===== config.mk =====
export PLATFORM = asap7
export DESIGN_NAME = demux_1to3_reg_flat
export DESIGN_NICKNAME = d
export VERILOG_FILES = /design/src/rtl/demux_1to3_reg_if.sv /design/src/rtl/demux_1to3_reg.sv /design/src/flat_wrapper.sv
export SDC_FILE = /design/constraint.sdc
export NUM_CORES = 1
export LEC_CHECK = 0
export ABC_AREA = 1
export BUFFER_PORTS_ARGS = -buffer_cell BUFx2_ASAP7_75t_R
export CAP_MARGIN = 20
export CORE_MARGIN = 1
export CORE_UTILIZATION = 40
export CORNER = BC
export DETAILED_ROUTE_END_ITERATION = 6
export PLACE_DENSITY_LB_ADDON = 0.05
export SYNTH_ARGS = -nofsm -noshare
export SYNTH_HDL_FRONTEND = slang
export SYNTH_SLANG_ARGS = --single-unit
export TNS_END_PERCENT = 100

===== constraint.sdc =====
# times in ps, capacitances in fF
create_clock -name clk -period 193 [get_ports clk]
set_input_delay 9.65 -clock clk [delete_from_list [all_inputs] [get_ports clk]]
set_output_delay 9.65 -clock clk [all_outputs]
set_load 2 [all_outputs]

===== src/rtl/demux_1to3_reg_if.sv =====
// Handshake bundle for the registered 1-to-3 distributor: one input channel, three output channels.
interface demux_1to3_reg_if #(
  parameter int unsigned DATA_W = 6
);
  logic [DATA_W-1:0] in_data;
  logic [1:0]        in_sel;
  logic              in_valid;
  logic              in_ready;

  logic [DATA_W-1:0] out_a_data;
  logic              out_a_valid;
  logic              out_a_ready;
  logic [DATA_W-1:0] out_b_data;
  logic              out_b_valid;
  logic              out_b_ready;
  logic [DATA_W-1:0] out_c_data;
  logic              out_c_valid;
  logic              out_c_ready;

  // Producer/consumer side: drives the input word and the consumer readies
  modport master (
    output in_data, in_sel, in_valid,
    output out_a_ready, out_b_ready, out_c_ready,
    input  in_ready,
    input  out_a_data, out_a_valid,
    input  out_b_data, out_b_valid,
    input  out_c_data, out_c_valid
  );

  // Distributor side
  modport slave (
    input  in_data, in_sel, in_valid,
    input  out_a_ready, out_b_ready, out_c_ready,
    output in_ready,
    output out_a_data, out_a_valid,
    output out_b_data, out_b_valid,
    output out_c_data, out_c_valid
  );
endinterface


===== src/rtl/demux_1to3_reg.sv =====
// Registered 1-to-3 distributor: routes each accepted word to one of three
// one-entry holding registers selected by in_sel (11 = drop).
// Optional build macro DEMUX3_DROP_CNT_EN adds a saturating 8-bit drop_count.
module demux_1to3_reg #(
  parameter int unsigned DATA_W = 6
) (
  input  logic               clk,
  input  logic               rst,
  demux_1to3_reg_if.slave    bus
`ifdef DEMUX3_DROP_CNT_EN
  ,
  output logic [7:0]         drop_count
`endif
);

  localparam int unsigned NUM_CH = 3;
  localparam int unsigned SEL_W  = 2;
`ifdef DEMUX3_DROP_CNT_EN
  localparam int unsigned CNT_W  = 8;
`endif

  typedef enum logic {
    EMPTY = 1'b0,
    FULL  = 1'b1
  } ch_state_t;

  ch_state_t         state_q [NUM_CH];
  ch_state_t         state_d [NUM_CH];
  logic [DATA_W-1:0] data_q  [NUM_CH];
  logic [NUM_CH-1:0] out_rdy;
  logic [NUM_CH-1:0] out_vld;
  logic [NUM_CH-1:0] route;
  logic              in_ready_c;
  logic              accept;

  assign out_rdy = {bus.out_c_ready, bus.out_b_ready, bus.out_a_ready};
  assign accept  = bus.in_valid & in_ready_c;

  // Valid bits are the channel state registers themselves
  always_comb begin
    for (int i = 0; i < NUM_CH; i++) begin
      out_vld[i] = (state_q[i] == FULL);
    end
  end

  // Input ready: selected channel empty or draining this cycle; drop selector always ready
  always_comb begin
    in_ready_c = 1'b1;
    case (bus.in_sel)
      2'd0:    in_ready_c = !out_vld[0] | out_rdy[0];
      2'd1:    in_ready_c = !out_vld[1] | out_rdy[1];
      2'd2:    in_ready_c = !out_vld[2] | out_rdy[2];
      default: in_ready_c = 1'b1;
    endcase
  end

  assign bus.in_ready = in_ready_c;

  // Per-channel next state: refill wins over drain, so drain+refill stays FULL
  always_comb begin
    for (int i = 0; i < NUM_CH; i++) begin
      state_d[i] = state_q[i];
      route[i]   = accept && (bus.in_sel == SEL_W'(i));
      if (route[i]) begin
        state_d[i] = FULL;
      end else if (out_vld[i] && out_rdy[i]) begin
        state_d[i] = EMPTY;
      end
    end
  end

  // Channel state registers
  always_ff @(posedge clk or posedge rst) begin
    if (rst) begin
      for (int i = 0; i < NUM_CH; i++) begin
        state_q[i] <= EMPTY;
      end
    end else begin
      for (int i = 0; i < NUM_CH; i++) begin
        state_q[i] <= state_d[i];
      end
    end
  end

  // Holding data: loads only on a routed accept, keeps its value after a drain
  always_ff @(posedge clk or posedge rst) begin
    if (rst) begin
      for (int i = 0; i < NUM_CH; i++) begin
        data_q[i] <= '0;
      end
    end else begin
      for (int i = 0; i < NUM_CH; i++) begin
        if (route[i]) begin
          data_q[i] <= bus.in_data;
        end
      end
    end
  end

  assign bus.out_a_data  = data_q[0];
  assign bus.out_b_data  = data_q[1];
  assign bus.out_c_data  = data_q[2];
  assign bus.out_a_valid = out_vld[0];
  assign bus.out_b_valid = out_vld[1];
  assign bus.out_c_valid = out_vld[2];

`ifdef DEMUX3_DROP_CNT_EN
  logic drop;
  assign drop = accept && (bus.in_sel == SEL_W'(3));

  // Saturating count of accepted-and-dropped words
  always_ff @(posedge clk or posedge rst) begin
    if (rst) begin
      drop_count <= '0;
    end else if (drop && (drop_count != {CNT_W{1'b1}})) begin
      drop_count <= drop_count + CNT_W'(1);
    end
  end
`endif

endmodule


===== src/flat_wrapper.sv =====
// flat-port wrapper written by rule: the top's interface ports become plain ports
module demux_1to3_reg_flat 
#(
  parameter int unsigned DATA_W = 6
)
  (clk, rst, bus_in_data, bus_in_sel, bus_in_valid, bus_out_a_ready, bus_out_b_ready, bus_out_c_ready, bus_in_ready, bus_out_a_data, bus_out_a_valid, bus_out_b_data, bus_out_b_valid, bus_out_c_data, bus_out_c_valid);
  demux_1to3_reg_if #(.DATA_W(DATA_W)) bus_i ();
  input  logic clk;
  input  logic rst;
  input wire logic [$bits(bus_i.in_data)-1:0] bus_in_data;
  input wire logic [$bits(bus_i.in_sel)-1:0] bus_in_sel;
  input wire logic [$bits(bus_i.in_valid)-1:0] bus_in_valid;
  input wire logic [$bits(bus_i.out_a_ready)-1:0] bus_out_a_ready;
  input wire logic [$bits(bus_i.out_b_ready)-1:0] bus_out_b_ready;
  input wire logic [$bits(bus_i.out_c_ready)-1:0] bus_out_c_ready;
  output wire logic [$bits(bus_i.in_ready)-1:0] bus_in_ready;
  output wire logic [$bits(bus_i.out_a_data)-1:0] bus_out_a_data;
  output wire logic [$bits(bus_i.out_a_valid)-1:0] bus_out_a_valid;
  output wire logic [$bits(bus_i.out_b_data)-1:0] bus_out_b_data;
  output wire logic [$bits(bus_i.out_b_valid)-1:0] bus_out_b_valid;
  output wire logic [$bits(bus_i.out_c_data)-1:0] bus_out_c_data;
  output wire logic [$bits(bus_i.out_c_valid)-1:0] bus_out_c_valid;
  assign bus_i.in_data = bus_in_data;
  assign bus_i.in_sel = bus_in_sel;
  assign bus_i.in_valid = bus_in_valid;
  assign bus_i.out_a_ready = bus_out_a_ready;
  assign bus_i.out_b_ready = bus_out_b_ready;
  assign bus_i.out_c_ready = bus_out_c_ready;
  assign bus_in_ready = bus_i.in_ready;
  assign bus_out_a_data = bus_i.out_a_data;
  assign bus_out_a_valid = bus_i.out_a_valid;
  assign bus_out_b_data = bus_i.out_b_data;
  assign bus_out_b_valid = bus_i.out_b_valid;
  assign bus_out_c_data = bus_i.out_c_data;
  assign bus_out_c_valid = bus_i.out_c_valid;
  demux_1to3_reg #(.DATA_W(DATA_W)) u_core (.clk(clk), .rst(rst), .bus(bus_i));
endmodule

After elaboration in Yosys (flattened, before gate mapping)
Cells that the tools add are included.

Register bits after elaboration: 21. Bits of input ports: 14. Word-level logic and storage cells: 32.

Equality and inequality tests: 2. Multiplexer cells: 7. Bitwise operators: 4. Reduce and logical (&&, ||, !) cells: 13.

Operator list (count): logical AND 1 bit (6); two-way mux 1 bit (6); nonzero test 2 bit (3); zero test 1 bit (3); bitwise OR 1 bit (3); case mux 1 bit (3 select lines) (1); equality test 2 x 1 -> 1 bit, second input constant (1); equality test 2 bit, second input constant (1); zero test 2 bit (1); bitwise AND 1 bit (1).

Depth between registers and ports, before layout
Gate-level depths: netlist (run 1).

Word-level depth: 6. Mapped depth: 9. Depth with buffers taken out: 7.

Least setup slack after synthesis (run 1)
OpenSTA, ideal clock, no wires.

Kind: register -> register. From: register u_core.state_q, in the netlist u_core.bus.out_b_valid. To: register u_core.data_q, in the netlist u_core.bus.out_a_data[0]. Data arrival time: 163.0 ps. Required time: 178.0 ps. Path slack: 15.0 ps. Cell stages (with the launch flop): 9. Period minus slack after synthesis: 178.0 ps. Cell sequence: DFFASRHQNx1 > NOR2x1 > INVx1 > NAND2x2 > NAND2x1 > OAI21x1 > BUFx6f > OAI21x1 > NAND2x2.

Cells in the longest elaborated chain, start to end: 5.

RTL lines: start, declared (line demux_1to3_reg.sv:27) `ch_state_t state_q [NUM_CH];`; start signal, assigned by index (line demux_1to3_reg.sv:80) `state_q[i] <= state_d[i];`; zero test 1 bit (line demux_1to3_reg.sv:51) `2'd1: in_ready_c = !out_vld[1] | out_rdy[1];`; bitwise OR 1 bit (line demux_1to3_reg.sv:51); case mux 1 bit (3 select lines) (line demux_1to3_reg.sv:49) `case (bus.in_sel)`; bitwise AND 1 bit (line demux_1to3_reg.sv:37) `assign accept = bus.in_valid & in_ready_c;`; logical AND 1 bit (line demux_1to3_reg.sv:63) `route[i] = accept && (bus.in_sel == SEL_W'(i));`; end signal, assigned by index (line demux_1to3_reg.sv:94) `data_q[i] <= bus.in_data;`; end, declared (line demux_1to3_reg.sv:29) `logic [DATA_W-1:0] data_q [NUM_CH];`.

Every way passes these cells. A chain may end at the register's enable or synchronous reset.

Worst setup path after layout (run 1)
From: register u_core.state_q, in the netlist u_core.bus.out_a_valid. To: register u_core.data_q, in the netlist u_core.bus.out_c_data[0].

Cells in the longest elaborated chain, start to end: 5.

RTL lines: zero test 1 bit (line demux_1to3_reg.sv:50) `2'd0: in_ready_c = !out_vld[0] | out_rdy[0];`; bitwise OR 1 bit (line demux_1to3_reg.sv:50); case mux 1 bit (3 select lines) (line demux_1to3_reg.sv:49); bitwise AND 1 bit (line demux_1to3_reg.sv:37); logical AND 1 bit (line demux_1to3_reg.sv:63).

Every way passes these cells.

==> flow_metrics.tcl, run 1 <==
set metrics [dict create \
    crit_cells 7 \
    syn2layout_area_growth_pct 31.6 \
    crit_chain "NOR2x1 -> NOR2x1 -> NOR2x1 -> AOI21x1 -> BUFx6f -> NAND3x1 -> NAND2x2" \
    regArea_um2 7.96 \
    grt-ovfl-total 0 \
    hpwl_um 273 \
    drv_slew 0 \
    post-route-period-util 0.865 \
    antennaDiodeCount 0 \
    grt_max_degree 22 \
    postRouteAntennaNets 0 \
    final_nets 214 \
    vdd_drop_max_uv 4400 \
    path_class "reg -> reg" \
    ios 36 \
    core_um2 46.3 \
    yosysWarningCount 1 \
    drtIter0Drc 13 \
    period_minus_slack_ps 167 \
    reg2reg_depth 7 \
    cp_top_family "simple AND/OR/NAND/NOR gates" \
    vias_per_cell 5.12 \
    power_density_nw_per_um2 19800 \
    synth_top_area_frac 0.416 \
    synth.top_cells.by_area "DFFASRHQNx1 (42%), NAND3x1 (15%), OAI21x1 (12%)" \
    cp_data_arrival_time_ps 190 \
    slowest_delay_ps 53 \
    initial_core_util 0.414 \
    wire_per_inst_um 1.39 \
    setup_violations 0 \
    reg2reg_to "u_core.bus.out_c_data[0]" \
    syn_area_um2 19.1 \
    synth_area_leader_cell "DFFASRHQNx1" \
    die_h_um 8.92 \
    tns_ps 0 \
    tightest_slew_ps 131 \
    cpMostUsedCell "NOR2x1" \
    drive_above_1_share 0.347 \
    drcViolationCount 0 \
    hold_viol_final 0 \
    hold_ws_ps 1.34 \
    crit_end "u_core.bus.out_c_data[0]" \
    leakagePower_nw 11.6 \
    rsz0062_at_grt "no" \
    rows 25 \
    async_flop_share 1.00 \
    status "complete, no violations" \
    cts_tree "done" \
    synth.distinct_cells 14 \
    cts_inserted_buffers 3 \
    crit_buf_inv 1 \
    nFillCells 287 \
    cpMaxStageDelayCell "DFFASRHQNx1" \
    grt_pass1_wl_um 568 \
    cts_num_sinks 21 \
    yosys-top-cells-count "INVx1 (26), DFFASRHQNx1 (21), OAI21x1 (20)" \
    clock_path_buffers 2 \
    gp_congestion 0.492 \
    cts_root_buf "BUFx2" \
    dieWidth_um 8.92 \
    yosys_register_bits 21 \
    synth-seq-area-share 0.416 \
    synth.most_common_cell "INVx1" \
    fp.dieArea_um2 79.5 \
    synthCells 129 \
    worstPathMaxFanout 14 \
    ys.flop_type "DFFASRHQNx1" \
    maxSlewHeadroom 0.592 \
    fin_area_um2 25.2 \
    path_clk_slew_ps 29 \
    endpoint_kind "register" \
    fmax_mhz 5990 \
    drv_cap 0 \
    io_buffers 35 \
    drt_pass1_iterations 3 \
    r2r_setup_slack_ps 26 \
    min_path_type "in -> async" \
    crit_path_start_kind "register" \
    dpl_cell_area_um2 24.1 \
    grtUsageTotal 0.0579 \
    grt_pass1_vias 1265 \
    r2r-start "u_core.bus.out_a_valid" \
    crit_path_start "u_core.bus.out_a_valid" \
    cts-htree-levels 1 \
    routed_wl_um 345 \
    dr_total_vias 1276 \
    multi_input_area_um2 9.27 \
    fin_worst_skew_ps 3.16 \
    insertion_delay_ps 36 \
    avgSynthCellArea_um2 0.148 \
    cp.required_ps 216 \
]
## area by class of cell
cell class	instances	area share
multi-input combinational	75	0.368
inverter	28	0.0509
clock buffer	4	0.0179
tie	21	0.0365
timing repair buffer	50	0.153
sequential	21	0.316
tap	50	0.0579
## layer usage
metal / share of wire / wire length, um / track usage / vias to the layer above
M1: - / - / - / 515
M2: 0.40 / 139 / 0.129 / 685
M3: 0.47 / 163 / 0.108 / 55
M4: 0.075 / 26 / 0.0215 / 21
M5: 0.046 / 16 / 0.0253 / 0
M6: 0 / 0 / 0 / 0
M7: 0 / 0 / 0 / -
## power by group
group          internal [W]  leakage [nW]  total, W  switching (W)
Sequential         0.000173          2.36  0.000183     0.00000993
Combinational     0.0000811          8.90  0.000207       0.000126
Clock             0.0000564         0.359  0.000111      0.0000543
## how the worst min path moves through the flow
| stage | from | to | slack [ps] |
|---|---|---|---|
| after floorplan | bus_in_data[2] | u_core.bus.out_a_data[2] | 13 |
| after global placement | bus_out_c_ready | u_core.bus.out_c_valid | 33 |
| after detailed placement | bus_out_c_ready | u_core.bus.out_c_valid | 33 |
| after CTS | bus_out_c_ready | u_core.bus.out_c_valid | 2 |
| after global routing | bus_out_c_ready | u_core.bus.out_c_valid | 2 |
| final | rst | u_core.bus.out_c_data[0] | 1 |
## worst register-to-register path, delay by kind of cell, from the launching register on
kind	cells	stage delay (ps)
DFF	1	53
and+or+nand+nor	5	67
AOI/OAI and AO/OA	1	14
buffers and inverters	1	22
## through the flow
step / instances / power, W / util / setup slack (ps)
2_1_floorplan: 149 / 0.000334 / - / 15.0
4_1_cts: 249 / 0.000505 / 0.544 / 26.3
6_report: 249 / 0.000500 / 0.544 / 26.0
5_1_grt: 249 / 0.000520 / 0.544 / 20.2
3_5_place_dp: 236 / 0.000393 / 0.520 / 31.0
3_3_place_gp: 236 / 0.000391 / 0.520 / 31.9
## timing repair
action	4_1_cts	5_1_grt
setup buffers	0	0
hold buffers	9	0
gates resized for setup	0	0
setup endpoints to repair	0	0
endpoints found under the hold margin	21	0
## kinds of logic (layout without fill, tap and decap cells)
| kind of cell | count (synthesis) | count (layout) | synth area share |
|---|---|---|---|
| other | 1 | 21 | 0.00228 |
| buffers and inverters | 32 | 82 | 0.0975 |
| and+or+nand+nor | 50 | 50 | 0.337 |
| DFF | 21 | 21 | 0.416 |
| AOI/OAI and AO/OA | 25 | 25 | 0.148 |
## cell usage in the layout, fill, tap and decap left out, types with 3 or more instances in the layout
master,instances
AO21x1,3
OAI21x1,20
NAND2x2,11
NAND3x1,18
TIEHIx1,21
DFFASRHQNx1,21
BUFx3,4
NOR2x1,7
INVx1,26
BUFx2,47
NAND2x1,12
## flip-flops by register name, indices dropped and copies added (netlist names)
signal,flops
u_core.bus.out_a_valid,1
u_core.bus.out_a_data,6
u_core.bus.out_c_valid,1
u_core.bus.out_b_data,6
u_core.bus.out_b_valid,1
u_core.bus.out_c_data,6
Power figures use the tool's default switching activity.
==> run 2: changes to the inputs <==
--- a/config.mk
+++ b/config.mk
@@ -12,7 +12,7 @@
 export CORE_UTILIZATION = 40
 export CORNER = BC
 export DETAILED_ROUTE_END_ITERATION = 6
-export PLACE_DENSITY_LB_ADDON = 0.05
+export PLACE_DENSITY = 0.71
 export SYNTH_ARGS = -nofsm -noshare
 export SYNTH_HDL_FRONTEND = slang
 export SYNTH_SLANG_ARGS = --single-unit
==> run 2 against run 1 <==
  * Core utilization decreased by 0.47 points
  * Critical path depth unchanged
  * Register-to-register slack worse by 9 ps
  * Clock power fell by 30%
  * Final cell count stayed put
  * Wire length fell by 1.4%
  * Clock-buffer cell count unchanged
  * Via count rose by 0.78%
  * Final area fell by 0.87%
  * Sequential cell count unchanged
  * Power decreased by 6.6%
  * Non-clock buffer count stayed put
  * Critical path type unchanged
  * Critical endpoint is now u_core.bus.out_c_data[1]
  * Largest power group unchanged
==> flow_metrics.tcl, run 2 (synthesized netlist as in run 1, its figures left out) <==
set metrics [dict create \
    status "complete, no violations" \
    final_nets 214 \
    fmax_mhz 5690 \
    cts_num_sinks 21 \
    crit_end "u_core.bus.out_c_data[1]" \
    leakagePower_nw 11.4 \
    post-route-period-util 0.911 \
    worstPathMaxFanout 13 \
    dp.cells 236 \
    wire_per_inst_um 1.37 \
    fp.dieArea_um2 79.5 \
    drv_slew 0 \
    ios 36 \
    ctsResizeCount 0 \
    cts_root_buf "BUFx2" \
    fin_worst_skew_ps 2.99 \
    dieWidth_um 8.92 \
    grt_max_degree 22 \
    cp_data_arrival_time_ps 197 \
    cts_tree "done" \
    endpoint_kind "register" \
    grt_pass1_vias 1377 \
    drt_pass1_iterations 2 \
    dpl_cell_area_um2 24.0 \
    power_w 0.000467 \
    cts_inserted_buffers 3 \
    drcViolationCount 0 \
    core_um2 46.3 \
    cts-htree-levels 1 \
    reg2reg_to "u_core.bus.out_c_data[1]" \
    period_minus_slack_ps 176 \
    tightest_slew_ps 132 \
    routed_wl_um 340 \
    maxSlewHeadroom 0.586 \
    stdcell_count 249 \
    insertion_delay_ps 34 \
    setup_violations 0 \
    crit_path_start "u_core.bus.out_a_valid" \
    tns_ps 0 \
    io_buffers 35 \
    final_cell_mix "BUFx2 (48), INVx1 (26), DFFASRHQNx1 (21), TIEHIx1 (21), OAI21x1 (20)" \
    reg2reg_depth 7 \
    antennaDiodeCount 0 \
    gp_congestion 0.494 \
    postRouteAntennaNets 0 \
    grt-ovfl-total 0 \
    power_density_nw_per_um2 18700 \
    syn2layout_area_growth_pct 30.5 \
    grtUsageTotal 0.0573 \
    clock_path_buffers 2 \
    drive_above_1_share 0.347 \
    vdd_drop_max_uv 3200 \
    drtIter0Drc 34 \
    fin_area_um2 25.0 \
    rsz0062_at_grt "no" \
    dr_total_vias 1286 \
    initial_core_util 0.414 \
    crit_path_start_kind "register" \
    drv_cap 0 \
    path_clk_slew_ps 27 \
    path_class "reg -> reg" \
    rows 25 \
    hpwl_um 271 \
    min_path_type "in -> reg" \
    r2r-start "u_core.bus.out_a_valid" \
    cp.required_ps 215 \
    layout_commonest_cell "BUFx2" \
    grt_pass1_wl_um 579 \
    vias_per_cell 5.16 \
    cts_setup_buffers 0 \
    hold_viol_final 0 \
    hold_buffers 9 \
    r2r_setup_slack_ps 17 \
    die_h_um 8.92 \
]
run 2: metrics by stage:
stage	util	hold WS [ps]	setup WS, ps
finish	0.540	4.52	17.2
global route	0.540	3.78	11.8
CTS	0.540	3.47	18.8
detailed placement	0.519	32.8	22.6
global placement	0.519	32.7	25.4
floorplan	-	13.0	15.0
run 2: area by class of cell:
cell class / instances / area [um2]
clock buffer: 4 / 0.292
fill: 261 / 21.3
inverter: 28 / 1.28
multi-input combinational: 75 / 9.27
sequential: 21 / 7.96
tap: 50 / 1.46
tie: 21 / 0.919
timing repair buffer: 50 / 3.79
run 2: routing by layer:
layer	GRT usage	wire [um]
M7	0	0
M6	0	0
M5	0.0198	13
M4	0.0247	34
M3	0.114	164
M2	0.120	127
run 2: critical path, cell delays in order (launching register included):
cell	delay, ps
DFFASRHQNx1	53
NOR2x1	16
NOR2x1	11
NOR2x1	12
AOI21x1	12
BUFx3	31
NAND3x1	16
NAND2x2	9
run 2: worst min-delay path by stage:
stage | startpoint | endpoint | slack (ps) | depth (start not counted)
after floorplan | bus_in_data[2] | u_core.bus.out_a_data[2] | 13 | 2
after global routing | bus_out_c_ready | u_core.bus.out_c_valid | 4 | 4
final | bus_out_c_ready | u_core.bus.out_c_valid | 5 | 4
after detailed placement | bus_out_c_ready | u_core.bus.out_c_valid | 33 | 3
after global placement | bus_out_c_ready | u_core.bus.out_c_valid | 33 | 3
after CTS | bus_out_c_ready | u_core.bus.out_c_valid | 3 | 4
run 2: power by group:
group / switching (W) / leakage (nW) / total [W] / internal (W)
logic: 0.000125 / 8.84 / 0.000206 / 0.0000804
clock network: 0.0000501 / 0.174 / 0.0000779 / 0.0000278
registers: 0.0000103 / 2.36 / 0.000183 / 0.000173
total: 0.000186 / 11.4 / 0.000467 / 0.000281
==> run 3: changes to the inputs <==
--- a/config.mk
+++ b/config.mk
@@ -11,6 +11,7 @@
 export CORE_MARGIN = 1
 export CORE_UTILIZATION = 40
 export CORNER = BC
+export CTS_BUF_LIST = BUFx4_ASAP7_75t_R BUFx8_ASAP7_75t_R BUFx16f_ASAP7_75t_R
 export DETAILED_ROUTE_END_ITERATION = 6
 export PLACE_DENSITY = 0.71
 export SYNTH_ARGS = -nofsm -noshare
==> run 3 against run 2 <==
  * Wire length decreased by 0.29%
  * Combinational power hardly changed
  * Register-to-register slack about the same
  * Critical path depth stayed put
  * Die area unchanged
  * Clock-buffer cell count did not move
  * Power is 4.8% higher
  * Final area increased by 0.47%
  * Sequential share of layout area fell by 0.15 points
  * Hold slack lost 3.0 ps
  * Critical path type unchanged
  * Largest power group unchanged
==> flow_metrics.tcl, run 3 (synthesized netlist as in run 1, its figures left out) <==
set metrics [dict create \
    status "complete, no violations" \
    min_path_type "in -> reg" \
    cts_inserted_buffers 3 \
    rsz0062_at_grt "no" \
    path_clk_slew_ps 17 \
    crit_buf_inv 1 \
    period_minus_slack_ps 175 \
    dr_total_vias 1293 \
    nFillCells 260 \
    grtUsageTotal 0.0572 \
    fmax_mhz 5710 \
    hpwl_um 271 \
    layout_commonest_cell "BUFx2" \
    cp.required_ps 219 \
    drv_cap 0 \
    wire_per_inst_um 1.36 \
    drtIter0Drc 30 \
    min_path_cells 4 \
    fp.dieArea_um2 79.5 \
    cts-htree-levels 1 \
    power_density_nw_per_um2 19500 \
    worstPathMaxFanout 13 \
    dp.cells 236 \
    cts_tree "done" \
    drv_slew 0 \
    cpMostUsedCell "NOR2x1" \
    grt_pass1_wl_um 578 \
    regArea_um2 7.96 \
    cts_root_buf "BUFx4" \
    antennaDiodeCount 0 \
    tightest_slew_ps 132 \
    drt_pass1_iterations 2 \
    power_w 0.000489 \
    leakagePower_nw 11.5 \
    vias_per_cell 5.19 \
    ctsResizeCount 0 \
    grt_max_degree 22 \
    cp_top_family "simple AND/OR/NAND/NOR gates" \
    cts_setup_buffers 0 \
    clock_path_buffers 2 \
    postRouteAntennaNets 0 \
    stdcell_count 249 \
    syn2layout_area_growth_pct 31.1 \
    cts_num_sinks 21 \
    dieWidth_um 8.92 \
    multi_input_area_um2 9.27 \
    crit_path_start_kind "register" \
    fin_worst_skew_ps 1.88 \
    initial_core_util 0.414 \
    drive_above_1_share 0.347 \
    hold_buffers 9 \
    cp_data_arrival_time_ps 201 \
    cpMaxStageDelayCell "DFFASRHQNx1" \
    rows 25 \
    tns_ps 0 \
    grt_pass1_vias 1379 \
    crit_chain "NOR2x1 -> NOR2x1 -> NOR2x1 -> AOI21x1 -> BUFx3 -> NAND3x1 -> NAND2x2" \
    reg2reg_depth 7 \
    die_h_um 8.92 \
    crit_cells 7 \
    vdd_drop_max_uv 3520 \
    slowest_delay_ps 51 \
    path_class "reg -> reg" \
    endpoint_kind "register" \
    r2r-start "u_core.bus.out_a_valid" \
    final_cell_mix "BUFx2 (44), INVx1 (26), DFFASRHQNx1 (21), TIEHIx1 (21), OAI21x1 (20)" \
    hold_viol_final 0 \
    maxSlewHeadroom 0.588 \
    drcViolationCount 0 \
    post-route-period-util 0.907 \
    ios 36 \
    gp_congestion 0.494 \
    crit_path_start "u_core.bus.out_a_valid" \
    final_nets 214 \
    grt-ovfl-total 0 \
    io_buffers 35 \
    min_from "bus_out_c_ready" \
    routed_wl_um 339 \
    insertion_delay_ps 39 \
    setup_violations 0 \
    core_um2 46.3 \
]
[run 3: worst paths after layout]
check | endpoint | slack [ps]
max in group asynchronous | u_core.bus.out_b_data[5] | 171
worst min-delay path | u_core.bus.out_c_valid | 2
min in group asynchronous | u_core.bus.out_a_data[0] | 2
worst max register to register | u_core.bus.out_c_data[1] | 18
worst min register to register | u_core.bus.out_a_data[2] | 46
worst max-delay path | u_core.bus.out_c_data[1] | 18
[run 3: cell type report]
| cell class | count | area share |
|---|---|---|
| clock buffers | 4 | 0.0163 |
| well taps | 50 | 0.0581 |
| flip-flops and latches | 21 | 0.317 |
| inverters | 28 | 0.0511 |
| repair buffers | 50 | 0.151 |
| tie cells | 21 | 0.0366 |
| multi-input cells | 75 | 0.370 |
[run 3: stage by stage]
stage / util / area [um2] / setup WS [ps] / hold WS, ps
detailed placement: 0.519 / 24.0 / 22.6 / 32.8
global placement: 0.519 / 24.0 / 25.4 / 32.7
finish: 0.542 / 25.1 / 17.9 / 1.55
global route: 0.542 / 25.1 / 14.1 / 1.48
floorplan: - / 20.0 / 15.0 / 13.0
CTS: 0.542 / 25.1 / 20.5 / 0.916
[run 3: worst min-delay path, delay by kind of cell]
| kind | cells | cell delay, ps |
|---|---|---|
| AND/OR/NAND/NOR | 1 | 8 |
| buffers and inverters | 2 | 21 |
| AO/OA/AOI/OAI | 1 | 14 |
[run 3: routing by layer]
metal,vias up,global-route usage,wire (um)
M5,0,0.0198,13
M2,706,0.119,129
M7,-,0,0
M3,56,0.115,164
M6,0,0,0
M1,515,-,-
M4,16,0.0247,32
[run 3: report_power, final]
part | switching [W] | internal [W]
combinational | 0.000126 | 0.0000804
clock | 0.0000498 | 0.0000497
sequential | 0.0000103 | 0.000173
